**src/rtl/vc_arbiter_ctrl_pkg.sv**
```systemverilog
// Shared types and defaults for the two-VC arbiter: FSM state encoding,
// default data width and default starvation limit.
package vc_arbiter_ctrl_pkg;

    localparam int DATA_WIDTH_DEF   = 6;
    localparam int STARVE_LIMIT_DEF = 4;

    typedef enum logic [1:0] {
        IDLE      = 2'd0,
        SERVE_VC0 = 2'd1,
        SERVE_VC1 = 2'd2
    } arb_state_e;

endpackage

```
**src/rtl/vc_arbiter_ctrl_if.sv**
```systemverilog
// Bundle of FIFO-side and downstream signals of the arbiter.
// The slave modport is the arbiter; the master modport is its environment.
interface vc_arbiter_ctrl_if #(
    parameter int DATA_WIDTH = vc_arbiter_ctrl_pkg::DATA_WIDTH_DEF
);
    logic                  empty_vc0;
    logic                  empty_vc1;
    logic [DATA_WIDTH-1:0] data_vc0;
    logic [DATA_WIDTH-1:0] data_vc1;
    logic                  pause;
    logic                  pop_vc0;
    logic                  pop_vc1;
    logic [DATA_WIDTH-1:0] data_out;
    logic                  valid_out;
    logic                  src_vc1;

    modport master (
        output empty_vc0, empty_vc1, data_vc0, data_vc1, pause,
        input  pop_vc0, pop_vc1, data_out, valid_out, src_vc1
    );

    modport slave (
        input  empty_vc0, empty_vc1, data_vc0, data_vc1, pause,
        output pop_vc0, pop_vc1, data_out, valid_out, src_vc1
    );
endinterface

```
**src/rtl/arb_starve_counter.sv**
```systemverilog
// Counts consecutive VC0 grants while VC1 waits; flags starvation once the
// count reaches STARVE_LIMIT. Used only when ARB_STARVE_GUARD_EN is defined.
module arb_starve_counter #(
    parameter int STARVE_LIMIT = vc_arbiter_ctrl_pkg::STARVE_LIMIT_DEF
) (
    input  logic clk,
    input  logic reset,
    input  logic vc0_grant,
    input  logic vc1_grant,
    input  logic vc1_waiting,
    output logic starve
);
    localparam int CW = $clog2(STARVE_LIMIT + 1);
    localparam logic [CW-1:0] LIMIT = CW'(STARVE_LIMIT);

    logic [CW-1:0] count_q;

    // Pause produces no grants, so the count naturally holds through it.
    always_ff @(posedge clk) begin
        if (reset || vc1_grant || !vc1_waiting) begin
            count_q <= '0;
        end else if (vc0_grant && (count_q < LIMIT)) begin
            count_q <= count_q + 1'b1;
        end
    end

    assign starve = (count_q >= LIMIT);

endmodule

```
**src/rtl/vc_arbiter_ctrl.sv**
```systemverilog
// Two-VC arbiter: VC0 strict priority, pops are combinational, forwarded word
// registered. Define ARB_STARVE_GUARD_EN to bound VC1 starvation by STARVE_LIMIT.
module vc_arbiter_ctrl
    import vc_arbiter_ctrl_pkg::*;
#(
    parameter int DATA_WIDTH   = DATA_WIDTH_DEF
`ifdef ARB_STARVE_GUARD_EN
   ,parameter int STARVE_LIMIT = STARVE_LIMIT_DEF
`endif
) (
    input  logic             clk,
    input  logic             reset,
    vc_arbiter_ctrl_if.slave bus
);
    arb_state_e            state_q;
    arb_state_e            next_state;
    logic                  pop_vc0;
    logic                  pop_vc1;
    logic                  starve;
    logic [DATA_WIDTH-1:0] data_q;

`ifdef ARB_STARVE_GUARD_EN
    arb_starve_counter #(
        .STARVE_LIMIT (STARVE_LIMIT)
    ) u_starve (
        .clk         (clk),
        .reset       (reset),
        .vc0_grant   (pop_vc0),
        .vc1_grant   (pop_vc1),
        .vc1_waiting (!bus.empty_vc1),
        .starve      (starve)
    );
`else
    assign starve = 1'b0;
`endif

    // The next state is simply the VC granted this cycle, so the grant
    // decision and next-state logic are one process.
    always_comb begin
        // NOTE: defaults first so every path assigns and no latch is inferred.
        pop_vc0    = 1'b0;
        pop_vc1    = 1'b0;
        next_state = IDLE;
        if (!reset && !bus.pause) begin
            if (!bus.empty_vc1 && (bus.empty_vc0 || starve)) begin
                pop_vc1    = 1'b1;
                next_state = SERVE_VC1;
            end else if (!bus.empty_vc0) begin
                pop_vc0    = 1'b1;
                next_state = SERVE_VC0;
            end
        end
    end

    always_ff @(posedge clk) begin
        // NOTE: non-blocking so every register samples pre-edge values.
        if (reset) begin
            state_q <= IDLE;
            data_q  <= '0;
        end else begin
            state_q <= next_state;
            if (pop_vc1) begin
                data_q <= bus.data_vc1;
            end else if (pop_vc0) begin
                data_q <= bus.data_vc0;
            end
        end
    end

    // Registered state already encodes whether and from where a word arrived.
    assign bus.pop_vc0   = pop_vc0;
    assign bus.pop_vc1   = pop_vc1;
    assign bus.data_out  = data_q;
    assign bus.valid_out = (state_q != IDLE);
    assign bus.src_vc1   = (state_q == SERVE_VC1);

endmodule
```
**src/flat_wrapper.sv**
```systemverilog
// flat-port wrapper written by rule: the top's interface ports become plain ports
module vc_arbiter_ctrl_flat import vc_arbiter_ctrl_pkg::*;
#(
    parameter int DATA_WIDTH   = DATA_WIDTH_DEF

)
  (clk, reset, bus_empty_vc0, bus_empty_vc1, bus_data_vc0, bus_data_vc1, bus_pause, bus_pop_vc0, bus_pop_vc1, bus_data_out, bus_valid_out, bus_src_vc1);
  vc_arbiter_ctrl_if #(.DATA_WIDTH(DATA_WIDTH)) bus_i ();
  input  logic clk;
  input  logic reset;
  input wire logic [$bits(bus_i.empty_vc0)-1:0] bus_empty_vc0;
  input wire logic [$bits(bus_i.empty_vc1)-1:0] bus_empty_vc1;
  input wire logic [$bits(bus_i.data_vc0)-1:0] bus_data_vc0;
  input wire logic [$bits(bus_i.data_vc1)-1:0] bus_data_vc1;
  input wire logic [$bits(bus_i.pause)-1:0] bus_pause;
  output wire logic [$bits(bus_i.pop_vc0)-1:0] bus_pop_vc0;
  output wire logic [$bits(bus_i.pop_vc1)-1:0] bus_pop_vc1;
  output wire logic [$bits(bus_i.data_out)-1:0] bus_data_out;
  output wire logic [$bits(bus_i.valid_out)-1:0] bus_valid_out;
  output wire logic [$bits(bus_i.src_vc1)-1:0] bus_src_vc1;
  assign bus_i.empty_vc0 = bus_empty_vc0;
  assign bus_i.empty_vc1 = bus_empty_vc1;
  assign bus_i.data_vc0 = bus_data_vc0;
  assign bus_i.data_vc1 = bus_data_vc1;
  assign bus_i.pause = bus_pause;
  assign bus_pop_vc0 = bus_i.pop_vc0;
  assign bus_pop_vc1 = bus_i.pop_vc1;
  assign bus_data_out = bus_i.data_out;
  assign bus_valid_out = bus_i.valid_out;
  assign bus_src_vc1 = bus_i.src_vc1;
  vc_arbiter_ctrl #(.DATA_WIDTH(DATA_WIDTH)) u_core (.clk(clk), .reset(reset), .bus(bus_i));
endmodule
```
**config.mk**
```make
export PLATFORM = asap7
export DESIGN_NAME = vc_arbiter_ctrl_flat
export DESIGN_NICKNAME = d
export VERILOG_FILES = /design/src/rtl/vc_arbiter_ctrl_pkg.sv /design/src/rtl/vc_arbiter_ctrl_if.sv /design/src/rtl/arb_starve_counter.sv /design/src/rtl/vc_arbiter_ctrl.sv /design/src/flat_wrapper.sv
export SDC_FILE = /design/constraint.sdc
export NUM_CORES = 1
export LEC_CHECK = 0
export BUFFER_PORTS_ARGS = -buffer_cell BUFx2_ASAP7_75t_R
export CORE_MARGIN = 1
export CORE_UTILIZATION = 45
export CORNER = TC
export CTS_CLUSTER_DIAMETER = 50
export DETAILED_ROUTE_END_ITERATION = 12
export PLACE_DENSITY = 0.83
export SLEW_MARGIN = 0
export SYNTH_ARGS = -nofsm -noshare
export SYNTH_HDL_FRONTEND = slang
export SYNTH_SLANG_ARGS = --single-unit
```
**constraint.sdc**
```tcl
# times in ps, capacitances in fF
create_clock -name clk -period 270 [get_ports clk]
set_clock_uncertainty 20 [all_clocks]
set_input_delay 0 -clock clk [delete_from_list [all_inputs] [get_ports clk]]
set_output_delay 0 -clock clk [all_outputs]
set_load 1 [all_outputs]
```
Word level (Yosys, flattened, before mapping)
Index checks and enable logic that the tools add are counted.
W data, S select, Z words.
{"block": "totals", "register_bits": 8, "inputBits": 17, "out_inout_bits": 10}
{"block": "op_classes", "n_eq_ne": 1, "muxes": 9, "bitwise_logic": 1, "reduce_logical": 9}
{"cell": "$mux W6", "count": 2}
{"cell": "$mux W1", "count": 6}
{"cell": "$reduce_bool A2 Y1", "count": 2}
{"cell": "$logic_not A1 Y1", "count": 3}
{"cell": "$reduce_or A3 Y1", "count": 1}
{"cell": "$eq A2 B2 Y1 const B", "count": 1}
{"cell": "$logic_and A1 B1 Y1", "count": 2}
{"cell": "$mux W2", "count": 1}
{"cell": "$reduce_or A2 Y1", "count": 1}
{"cell": "$not A1 Y1", "count": 1}

Longest topological paths before layout
Gate-level depths: netlist (run 1).
{"block": "logic_depth", "depth_word": 6, "depth_mapped": 5, "ltp_nobuf": 3}

Worst setup path after synthesis (run 1)
OpenSTA, ideal clock, no wires.
{"block": "synth_timing", "path_kind": "in2reg", "startpoint": "input port bus_empty_vc1", "endpoint": "register u_core.data_q[2], in the netlist u_core.bus.data_out[2]", "arrival_time_ps": 112.9, "path_slack_ps": 117.4, "cell_stages": 5, "n_path_buf": 2, "cell_sequence": "BUFx6f -> AO211x2 -> BUFx12f -> AOI21x1 -> OA31x2"}
{"block": "synth_via", "elab_chain_len": 5, "word_cells_on_any_way": 8, "cone_classes": "mux (5); reduce/logical (3)"}
{"element": "start, declared", "line": "flat_wrapper.sv:12", "text": "input wire logic [$bits(bus_i.empty_vc1)-1:0] bus_empty_vc1;"}
{"element": "$logic_not A1 Y1 (*)", "line": "vc_arbiter_ctrl.sv:45", "text": "if (!bus.empty_vc1 && (bus.empty_vc0 || starve)) begin"}
{"element": "$logic_and A1 B1 Y1 (*)", "line": "vc_arbiter_ctrl.sv:45"}
{"element": "$mux W1", "line": "vc_arbiter_ctrl.sv:45"}
{"element": "$mux W1", "line": "vc_arbiter_ctrl.sv:44", "text": "if (!reset && !bus.pause) begin"}
{"element": "$mux W6 or $reduce_bool A2 Y1 (tied branches)"}
{"element": "end signal, assigned", "line": "vc_arbiter_ctrl.sv:63", "text": "data_q <= bus.data_vc1;"}
{"element": "end signal, assigned", "line": "vc_arbiter_ctrl.sv:65", "text": "data_q <= bus.data_vc0;"}
{"element": "end, declared", "line": "vc_arbiter_ctrl.sv:20", "text": "logic [DATA_WIDTH-1:0] data_q;"}
Every way passes the cells marked *; elsewhere a longest branch is shown, timed or not.
A chain may end at the register's enable or synchronous reset.

Worst setup path after layout (run 1)
{"block": "layout_timing", "startpoint": "register u_core.state_q[1]", "endpoint": "output port bus_src_vc1"}
{"block": "layout_via", "elab_chain_len": 1}
{"element": "start, declared", "line": "vc_arbiter_ctrl.sv:15", "text": "arb_state_e state_q;"}
{"element": "start signal, assigned", "line": "vc_arbiter_ctrl.sv:61", "text": "state_q <= next_state;"}
{"element": "$eq A2 B2 Y1", "line": "vc_arbiter_ctrl.sv:75", "text": "assign bus.src_vc1 = (state_q == SERVE_VC1);"}
{"element": "end, declared", "line": "flat_wrapper.sv:20", "text": "output wire logic [$bits(bus_i.src_vc1)-1:0] bus_src_vc1;"}
No other way between the ends.

==> results by group, run 1 <==
GRT
  – All-Layer GR Usage: under 10%
  – First-pass GRT wire length: roughly 270 microns
  – Largest net degree at the start of global routing: 13
  – GRT overflow: 0
  – Vias in the first global route: a little under 700

Setup path
  – Reg2reg end: u_core.bus.data_out[4]$_SDFFE_PP0P_
  – Worst path arrival time: 144 ps
  – Reg2reg start: u_core.bus.data_out[4]$_SDFFE_PP0P_
  – R2R Setup Slk: 122 ps
  – Req. time, crit path: 250 ps
  – Crit-path max FO: 2
  – Crit Path Class: register to output port
  – Type of origin of the critical path: register
  – R2r worst-path depth: 3
  – Type of destination of the critical path: output port

Layout
  – Finished Layout Cells: 130
  – P&R area growth vs syn: 39.2%
  – Nets: 117
  – N_diodes: 0
  – Final core occ: 64.4%
  – Share of cells above drive strength 1: 66.3%
  – Fill cells: 105

Floorplanning
  – Die footprint: 41.1 sq um
  – Core box area: 18.9 sq um
  – Initial Utilization: 46.3%
  – IO Count: 27
  – Die X: roughly 6.4 microns
  – Die Y: 6.41 microns
  – Row cnt: 16

Yosys
  – Most frequent cells after synthesis: 12 x OA31x2, 8 x DFFHQNx1, 8 x INVx1
  – Synth warn: 1
  – Synthesized area: about 8.7 sq um
  – Cell variety after synth: 14
  – Cell with the most instances after synthesis: OA31x2
  – Area leader, netlist: OA31x2
  – Synth area leaders: OA31x2 30%, DFFHQNx1 27%, BUFx12f 9.0%
  – Syn_area_per_cell: 0.162 sq um
  – Sequential area share after synthesis: 26.7%
  – Post-synthesis register bit count: 8
  – Predominant post-synthesis flop cell: DFFHQNx1
  – Share of the synthesized area in the top cell type: 30.0%
  – Synthesized instance count: 54
  – Mapped Nets: 71
  – Fraction of registers with async set/reset: 0%

Routing
  – # DRC: 0
  – Via/cell ratio: 5.14
  – Final wirelength: between 150 and 200 microns
  – First DRT Iteration DRCs: 7
  – Wirelength per Cell: 1.18 microns
  – Antenna-violating nets left: 0
  – Vias: 668
  – Initial DRT Pass Iterations: 2

Hold path
  – Hold crit path type: input pin to register
  – Min-delay src: bus_data_vc0[3]
  – Worst hold path depth: 4
  – Worst Hold Path EP: u_core.bus.data_out[3]$_SDFFE_PP0P_

CTS
  – H-tree levels: 1
  – Maximum clock path buffer count: 2
  – CTS tree: built
  – Clock transition at path regs: 16 ps
  – Clk Latency, worst-skew pair: 37 ps
  – Postcts setup bufs: 0
  – TritonCTS Sinks: 8
  – CTS Buf Count: 3
  – Root buf cell: BUFx2

Timing
  – Least-Margin Pin Slew: 62.5 ps
  – Fmax: a little over 6000 MHz
  – Final Hold Fails: 0
  – RSZ-0062 raised after global routing: no
  – Final period utilization: around three fifths
  – Final Max Slew Viols: 0
  – Setup-failing EPs final: 0
  – TNS Setup: 0 ps
  – Post-route minimum period: 164 ps
  – Rel. slew slack: 80.5%

Power and ir drop
  – Pwr/cell area: 7340 nW/um^2
  – LEAKAGE: 9.29 nW
  – Max IR drop VDD: 2690 uV

Placed design
  – Placer congestion estimate: roughly 0.50
  – I/O Buffers: 26
  – HPWL after detailed placement: 122 microns
  – Placed cells: approximately 110

Run
  – Max Cap Violations: 0

Outcome
  – Run status: complete, no violations
==> cell usage in the layout, fill, tap and decap left out <==
master    count
AND2x2        1
AND3x1        6
AO211x2       1
AOI21x1       6
BUFx2        49
DFFHQNx1      8
INVx1         8
INVx2         1
NAND2x1       1
NOR2x1        2
NOR3x1        2
OA31x2       12
OR2x6         1
==> power by group <==
| part | internal, W | total, W | switching [W] | leakage [nW] |
|---|---|---|---|---|
| combinational | 0.0000154 | 0.0000272 | 0.0000118 | 7.29 |
| sequential | 0.0000378 | 0.0000394 | 0.00000153 | 1.79 |
| clock | 0.0000113 | 0.0000228 | 0.0000115 | 0.205 |
| total | 0.0000646 | 0.0000894 | 0.0000248 | 9.29 |
==> kinds of logic after synthesis <==
kind of cell    after synthesis  share of synthesized area (%)
flops                         8                           26.7
simple gates                 13                           15.7
compound gates               19                           40.7
buf+inv                      14                           17.0
==> cell type report <==
type / instances / area (sq um) / share of cell area [%]
sequential: 8 / 2.33 / 19.2
inverter: 9 / 0.408 / 3.35
multi-input combinational: 32 / 4.93 / 40.5
clock buffer: 3 / 0.219 / 1.80
tap: 32 / 0.933 / 7.66
timing repair buffer: 46 / 3.35 / 27.5
==> registers in the layout, summed over array words and instances, names as in the netlist <==
| signal | count |
|---|---|
| u_core.state_q | 2 |
| u_core.bus.data_out | 6 |
==> through the flow <==
stage	area, sq um	hold slack [ps]	setup WS [ps]	power [W]
after floorplan	8.75	-4.06	117	0.0000596
after global placement	10.5	11.3	96.4	0.0000624
after detailed placement	10.5	12.3	92.7	0.0000628
after CTS	12.2	6.48	106	0.0000895
after global routing	12.2	5.17	98.2	0.0000924
final	12.2	6.63	106	0.0000894
==> repair_timing <==
item | in CTS | in global routing
endpoints found under the hold margin | 8 | 0
gates resized for setup | 0 | 0
hold buffers | 20 | 0
==> worst max-delay path, stage by stage (launching register included) <==
cell	delay [ps]
DFFHQNx1	56
INVx1	13
AND2x2	20
BUFx2	18
==> metal layers <==
metal	track usage [%]	routed length, microns	up-vias
M1	-	-	276
M2	8.91	49	333
M3	9.41	71	42
M4	3.33	15	17
M5	4.14	16	0
M6	0	0	0
M7	0	0	-
==> worst max-delay path by stage <==
stage                                                to                          from  depth (start not counted)
finish                                      bus_src_vc1  u_core.state_q[1]$_SDFF_PP0_                          3
floorplan           u_core.bus.data_out[2]$_SDFFE_PP0P_                 bus_empty_vc1                          5
CTS                                         bus_src_vc1  u_core.state_q[1]$_SDFF_PP0_                          3
global route                                bus_src_vc1  u_core.state_q[1]$_SDFF_PP0_                          3
detailed placement  u_core.bus.data_out[4]$_SDFFE_PP0P_                 bus_empty_vc1                          3
global placement    u_core.bus.data_out[3]$_SDFFE_PP0P_                 bus_empty_vc1                          3
No activity file was read; power rests on OpenSTA's default activity.
==> run 2: changes to the inputs <==
Settings changed: ABC_AREA set to 1, CORE_UTILIZATION 45 to 40.
Clock period 270 ps to 145 ps, I/O delays scaled along.
==> run 2 against run 1 <==
The run now ends with negative hold slack, negative setup slack unresolved. Synthesized area shrank 26%. Register-to-register slack lost 120 ps. First-iteration DRC count grew 14%. Clock power grew 91%. Critical path depth is the same. Count of clock-buffer cells in the layout is the same. Sequential power grew 82%. Combinational power grew 110%. Sequential share of layout area shrank 1.0 points. Global-route usage grew 2.1 points. Non-clock buffer count grew 22. Routed wire length grew 50%. Critical path type unchanged. Critical endpoint unchanged. Largest cell class is now non-clock buffers. Largest power group unchanged.
==> results by group, run 2 <==
Layout
  – Nets: 142 (+21%)
  – Share of cells above drive strength 1: 62.6% (-3.7 points)
  – N_diodes: 0 (unchanged)
  – P&R area growth vs syn: 97.5%
  – Max reg flops: 6 (unchanged)
  – Most frequent cells in the layout: 56 x BUFx2, 14 x BUFx3, 12 x OAI21x1
  – Final core occ: 85.2% (+21 points)
  – Design area: 12.9 sq um (+5.7%)
  – Commonest non-fill, non-tap cell in the layout: BUFx2

Routing
  – Final wirelength: 230 microns (+50%)
  – Initial DRT Pass Iterations: 2 (unchanged)
  – Wirelength per Cell: 1.52 microns (+29%)
  – Via/cell ratio: 5.03 (-2.1%)
  – Antenna-violating nets left: 0 (unchanged)
  – # DRC: 0 (unchanged)
  – First DRT Iteration DRCs: 8 (+1)
  – Vias: 760 (+14%)

GRT
  – Largest net degree at the start of global routing: 9 (-4)
  – Vias in the first global route: 772 (+11%)
  – GR Layer Usage M2: 11.7% (+2.8 points)
  – Most Crowded Layer GR: M3
  – First-pass GRT wire length: 309 microns (+15%)
  – GRT overflow: 0 (unchanged)
  – M4 global-route usage: 5.25% (+1.9 points)
  – M3 Use GR: 15.1% (+5.7 points)
  – All-Layer GR Usage: 7.25% (+2.1 points)

Timing
  – Least-Margin Pin Slew: 78.6 ps (+16.1 ps)
  – Final period utilization: 110%
  – Min Hold Slack: -0.0867 ps (-6.71 ps)
  – Setup-failing EPs final: 6 (+6)
  – Final Max Slew Viols: 0 (unchanged)
  – Post-route minimum period: ~160 ps
  – Fin worst setup slack: -14.8 ps (-120 ps)
  – Fmax: 6260 MHz
  – Rel. slew slack: 75.4% (-5.0 points)
  – Final Hold Fails: 1 (+1)
  – RSZ-0062 raised after global routing: yes

CTS
  – Maximum clock path buffer count: 2 (unchanged)
  – Clk Latency, worst-skew pair: 39 ps (+2 ps)
  – Clock transition at path regs: 16 ps (about the same)
  – Root buf cell: BUFx2
  – CTS Buf Count: 3 (unchanged)
  – H-tree levels: 1 (unchanged)
  – TritonCTS Sinks: 8 (unchanged)
  – CTS tree: built

Outcome
  – Run status: finished, violations left
  – Failing checks: negative hold slack, negative setup slack

Setup path
  – Critical path's top delay family: flip-flops
  – Type of destination of the critical path: output port
  – Worst-path cell chain: INVx1 > NOR2x1 > BUFx3
  – Slowest stage delay, CP: 55 ps (about the same)
  – Type of origin of the critical path: register
  – Req. time, crit path: 125 ps (-125 ps)
  – Crit-path max FO: 2 (unchanged)
  – CP max-delay cell: DFFHQNx1
  – Crit Path Class: register to output port
  – Reg2reg start: u_core.bus.data_out[5]$_SDFFE_PP0P_
  – Worst path bufs/invs: 2 (unchanged)
  – Worst path arrival time: 140 ps (-5 ps)
  – Critical Path Source: u_core.state_q[0]$_SDFF_PP0_

Yosys
  – Post-synthesis compound-gate area fraction: 34.9% (-5.8 points)
  – Adder-cell share of the synthesized area: 0% (unchanged)
  – Fraction of registers with async set/reset: 0% (unchanged)
  – Synth warn: 1 (unchanged)
  – Share of the synthesized area in the top cell type: 35.8% (+5.8 points)
  – Synthesized area: 6.52 sq um (-26%)
  – Synth area leaders: DFFHQNx1 36%, OAI21x1 21%, AOI21x1 11%
  – Simple-Gate Fraction of Synth Area: 18.8% (+3.1 points)
  – Mapped Nets: 69 (-2.8%)
  – Syn_area_per_cell: 0.125 sq um (-23%)
  – Area leader, netlist: DFFHQNx1
  – Post-synthesis register bit count: 8 (unchanged)
  – Predominant post-synthesis flop cell: DFFHQNx1
  – Sequential area share after synthesis: 35.8% (+9.1 points)
  – Cell with the most instances after synthesis: INVx1
  – Main combinational cell family by area after synthesis: compound AO/OA/AOI/OAI gates
  – Cell variety after synth: 10 (-4)
  – Most frequent cells after synthesis: 13 x INVx1, 12 x OAI21x1, 8 x DFFHQNx1, 8 x NAND2x1, 6 x AOI21x1
  – Post-synthesis xor/xnor area fraction: 0% (unchanged)
  – Synthesized instance count: 52 (-3.7%)

Placed design
  – Placer congestion estimate: 0.494 (-0.64%)
  – Placed Area: 9.64 sq um (-8.2%)
  – I/O Buffers: 26 (unchanged)
  – Post-placement setup slack: -15.2 ps (-108 ps)
  – HPWL after detailed placement: 117 microns (-3.5%)

Floorplanning
  – Die footprint: 36.4 sq um (-11%)
  – Die X: 6.04 microns (-5.8%)
  – Initial Utilization: 43.1% (-3.2 points)
  – Die Y: 6.04 microns (-5.8%)
  – IO Count: 27 (unchanged)
  – Row cnt: 14 (-2)
  – Core box area: 15.1 sq um (-20%)

Hold path
  – Hold crit path type: input pin to register
  – Min-delay src: bus_data_vc1[0]

Power and ir drop
  – P_sw: 0.0000506 W (+100%)
  – Share of power burned in registers: 41.4% (-2.6 points)
  – Clk pwr share: 25.1% (-0.5 points)
  – LEAKAGE: 12.1 nW (+31%)
  – Switching Share: 29.1% (+1.4 points)
  – Max IR drop VDD: 4450 uV (+65%)
  – Gate power share: 33.5% (+3.1 points)
  – Pwr/cell area: 13500 nW/um^2 (+84%)
  – Internal power: 0.000123 W (+91%)
  – PnR Total Power: 0.000174 W (+94%)

Run
  – Max Cap Violations: 0 (unchanged)
[run 2: worst reg2reg max path: stages (launching register included)]
cell	delay [ps]
DFFHQNx1	50
INVx1	17
BUFx3	20
OAI21x1	11
AOI21x1	18
[run 2: per-stage QoR]
stage	std cells	setup TNS [ps]	hold slack (ps)
finish	151	-27.5	-0.0867
floorplan	52	0	-11.0
global route	151	-63.0	0.752
detailed placement	110	-86.0	7.74
global placement	110	-72.6	7.46
CTS	147	-20.1	0.0597
[run 2: power by group through the flow]
stage	sequential [W]	combinational, W	clock, W
CTS	0.0000716	0.0000524	0.0000423
finish	0.0000719	0.0000583	0.0000436
detailed placement	0.0000735	0.0000377	0
floorplan	0.0000734	0.0000183	0
global placement	0.0000734	0.0000372	0
global route	0.0000719	0.0000610	0.0000465
[run 2: timing repair]
action                                  4_1_cts  5_1_grt
hold buffers                                 33        1
setup buffers                                 1        3
hold endpoints to repair                      7        1
endpoints found under the setup margin        4       10
resized for setup                             3        7
cloned                                        0        0
[run 2: final cells by class]
type,instances,area (sq um)
clock buffers,3,0.219
fillers,69,2.23
well taps,28,0.816
multi-input cells,30,3.56
flip-flops and latches,8,2.33
inverters,14,0.714
repair buffers,68,5.23
[run 2: kinds of logic after synthesis]
group	count (synthesis)
flops	8
buf+inv	14
simple gates	11
compound gates	19
[run 2: worst paths after layout]
kind / depth (start not counted) / slack, ps / endpoint
setup / recovery: 3 / -15 / bus_src_vc1
hold / removal: 5 / -0.09 / u_core.bus.data_out[0]$_SDFFE_PP0P_
setup reg to reg: 4 / -2 / u_core.bus.data_out[5]$_SDFFE_PP0P_
hold reg to reg: 3 / 52 / u_core.bus.data_out[1]$_SDFFE_PP0P_
[run 2: metal layers]
metal  wire length [microns]  vias to the layer above
M1                         -                      304
M2                        65                      375
M3                       124                       59
M4                        25                       22
M5                        14                        0
M6                         0                        0
M7                         0                        -
==> run 3: changes to the inputs <==
--- a/config.mk
+++ b/config.mk
@@ -6,12 +6,13 @@
 export NUM_CORES = 1
 export LEC_CHECK = 0
-export ABC_AREA = 1
+export ABC_AREA = 0
 export BUFFER_PORTS_ARGS = -buffer_cell BUFx2_ASAP7_75t_R
 export CORE_MARGIN = 1
-export CORE_UTILIZATION = 40
+export CORE_UTILIZATION = 43
 export CORNER = TC
 export CTS_CLUSTER_DIAMETER = 50
 export DETAILED_ROUTE_END_ITERATION = 12
 export PLACE_DENSITY = 0.83
+export REMOVE_ABC_BUFFERS = 1
 export SLEW_MARGIN = 0
 export SYNTH_ARGS = -nofsm -noshare
==> constraint.sdc (replaced) <==
# times in ps, capacitances in fF
create_clock -name clk -period 145 [get_ports clk]
set_clock_uncertainty 20 [all_clocks]
set_input_delay 29 -clock clk [delete_from_list [all_inputs] [get_ports clk]]
set_output_delay 29 -clock clk [all_outputs]
set_load 1 [all_outputs]
==> run 3 against run 2 <==
The run ends with negative setup slack unresolved. Cell area increased by 2.4%. Fmax decreased by 16%. Count of clock-buffer cells in the layout unchanged. Critical path type unchanged. Largest cell class is now multi-input combinational cells. Highest routed layer unchanged.
==> results by group, run 3 (synthesis gave the netlist of run 1 again) <==
Setup path
  – Slowest stage delay, CP: 56 ps (about the same)
  – Critical path's top delay family: flip-flops
  – Reg2reg end: u_core.bus.data_out[2]$_SDFFE_PP0P_
  – Worst path arrival time: 141 ps (+2 ps)
  – Type of destination of the critical path: output port
  – R2r worst-path depth: 3 (-1)
  – Reg2reg start: u_core.bus.data_out[2]$_SDFFE_PP0P_
  – Crit Path Class: register to output port
  – Req. time, crit path: 96 ps (-29 ps)
  – CP max-delay cell: DFFHQNx1
  – Crit-path max FO: 2 (unchanged)
  – Worst-path cell chain: INVx1 > AND2x2 > BUFx3
  – R2R Setup Slk: -5 ps (-3 ps)
  – Worst path bufs/invs: 2 (unchanged)
  – Type of origin of the critical path: register

Floorplanning
  – Initial Utilization: 45.2% (+2.0 points)
  – IO Count: 27 (unchanged)
  – Die Y: 6.51 microns (+7.9%)
  – Die footprint: 42.4 sq um (+16%)
  – Core box area: 19.4 sq um (+28%)
  – Row cnt: 16 (+2)
  – Die X: 6.51 microns (+7.9%)

Timing
  – Rel. slew slack: 80.3% (+4.9 points)
  – Setup-failing EPs final: 16 (+10)
  – RSZ-0062 raised after global routing: yes
  – Fin worst setup slack: -45.4 ps (-30.6 ps)
  – Post-route minimum period: 190 ps (+30.6 ps)
  – Least-Margin Pin Slew: 62.9 ps (-15.7 ps)
  – Final period utilization: 131% (+21 points)
  – TNS Setup: -247 ps (-220 ps)
  – Final Hold Fails: 0 (-1)
  – Final Max Slew Viols: 0 (unchanged)
  – Fmax: 5250 MHz (-16%)

Outcome
  – Failing checks: negative setup slack
  – Run status: finished, violations left

Layout
  – Most frequent cells in the layout: 27 x BUFx3, 16 x BUFx2, 12 x OA31x2
  – Sequential Area: 2.33 sq um (unchanged)
  – P&R area growth vs syn: 50.7%
  – Fill cells: 103 (+49%)
  – Share of cells above drive strength 1: 67.0% (+4.4 points)
  – Finished Layout Cells: 129 (-15%)
  – Commonest non-fill, non-tap cell in the layout: BUFx3
  – Multi-input gate area: 4.99 sq um (+40%)
  – Max reg flops: 6 (unchanged)
  – Design area: 13.2 sq um (+2.4%)
  – Nets: 116 (-18%)
  – N_diodes: 0 (unchanged)

Power and ir drop
  – LEAKAGE: 11.7 nW (-4.0%)
  – Max IR drop VDD: 5620 uV (+26%)
  – Pwr/cell area: 13500 nW/um^2 (-0.21%)

CTS
  – CTS Hold Bufs: 0 (-100%)
  – H-tree levels: 1 (unchanged)
  – CTS Buf Count: 3 (unchanged)
  – Clk Latency, worst-skew pair: 36 ps (-2 ps)
  – Maximum clock path buffer count: 2 (unchanged)
  – Clock transition at path regs: 15 ps (about the same)
  – TritonCTS Sinks: 8 (unchanged)
  – Root buf cell: BUFx2
  – CTS tree: built

Hold path
  – Min-delay src: bus_empty_vc1
  – Hold crit path type: input pin to register
  – Worst Hold Path EP: u_core.state_q[1]$_SDFF_PP0_
  – Worst hold path depth: 3 (-2)

Routing
  – Antenna-violating nets left: 0 (unchanged)
  – Final wirelength: 190 microns (-17%)
  – Initial DRT Pass Iterations: 2 (unchanged)
  – M4 Wirelength: 23 microns (-8.0%)
  – Wirelength per Cell: 1.47 microns (-3.3%)
  – # DRC: 0 (unchanged)
  – DR WL M3: 98 microns (-21%)
  – Vias: 675 (-11%)
  – Highest metal used: M5
  – Post-route M2 wirelength: 52 microns (-20%)
  – Via/cell ratio: 5.23 (+4.0%)
  – First DRT Iteration DRCs: 2 (-6)

Placed design
  – HPWL after detailed placement: 137 microns (+17%)
  – Placed Area: 11.1 sq um (+15%)
  – Placed cells: 114 (+3.6%)
  – I/O Buffers: 26 (unchanged)
  – Post-placement setup slack: -42.5 ps (-27.3 ps)
  – Placer congestion estimate: 0.490 (-0.75%)

GRT
  – Vias in the first global route: 749 (-3.0%)
  – Largest net degree at the start of global routing: 13 (+4)
  – All-Layer GR Usage: 5.94% (-1.3 points)
  – GRT overflow: 0 (unchanged)
  – First-pass GRT wire length: 316 microns (+2.3%)

Run
  – Max Cap Violations: 0 (unchanged)
[run 3: through the flow]
stage                      power, W  hold slack [ps]  util [%]
after floorplan           0.0000984             6.41         -
after global placement     0.000121             48.9      57.4
after detailed placement   0.000122             48.9      57.4
after CTS                  0.000177             9.36      68.1
after global routing       0.000183             11.1      68.1
final                      0.000178             11.0      68.1
[run 3: cell type report]
type	count	area share [%]
Tap cell	32	7.08
Clock buffer	3	1.66
Inverter	9	3.32
Timing Repair Buffer	45	32.4
Sequential cell	8	17.7
Multi-Input combinational cell	32	37.8
[run 3: timing repair]
action | CTS | global route
endpoints found under the setup margin | 10 | 16
setup buffers | 12 | 1
pin swaps | 5 | 2
resized for setup | 25 | 0
[run 3: worst reg2reg max path: cells and delay by family (launching register included)]
family,cells,stage delay [ps]
flops,1,55
compound gates,2,41
buf+inv,1,24
[run 3: metal layers]
layer	vias up	track usage, %
M1	274	-
M2	342	8.52
M3	45	13.4
M4	14	3.00
M5	0	4.00
M6	0	0
M7	-	0
[run 3: worst max-delay path by stage]
stage	startpoint	end	slack, ps	cells after the start
after global placement	bus_empty_vc0	u_core.bus.data_out[2]$_SDFFE_PP0P_	-40	3
final	u_core.state_q[1]$_SDFF_PP0_	bus_src_vc1	-45	3
after floorplan	bus_empty_vc0	u_core.bus.data_out[0]$_SDFFE_PP0P_	-11	2
after CTS	u_core.state_q[1]$_SDFF_PP0_	bus_src_vc1	-45	3
after detailed placement	bus_empty_vc0	u_core.bus.data_out[3]$_SDFFE_PP0P_	-43	3
after global routing	u_core.state_q[1]$_SDFF_PP0_	bus_src_vc1	-50	3
[run 3: where the power goes]
group	total (W)	internal [W]	switching, W	leakage (nW)
combinational	0.0000633	0.0000382	0.0000250	9.66
sequential	0.0000725	0.0000704	0.00000212	1.79
clock	0.0000418	0.0000211	0.0000206	0.205
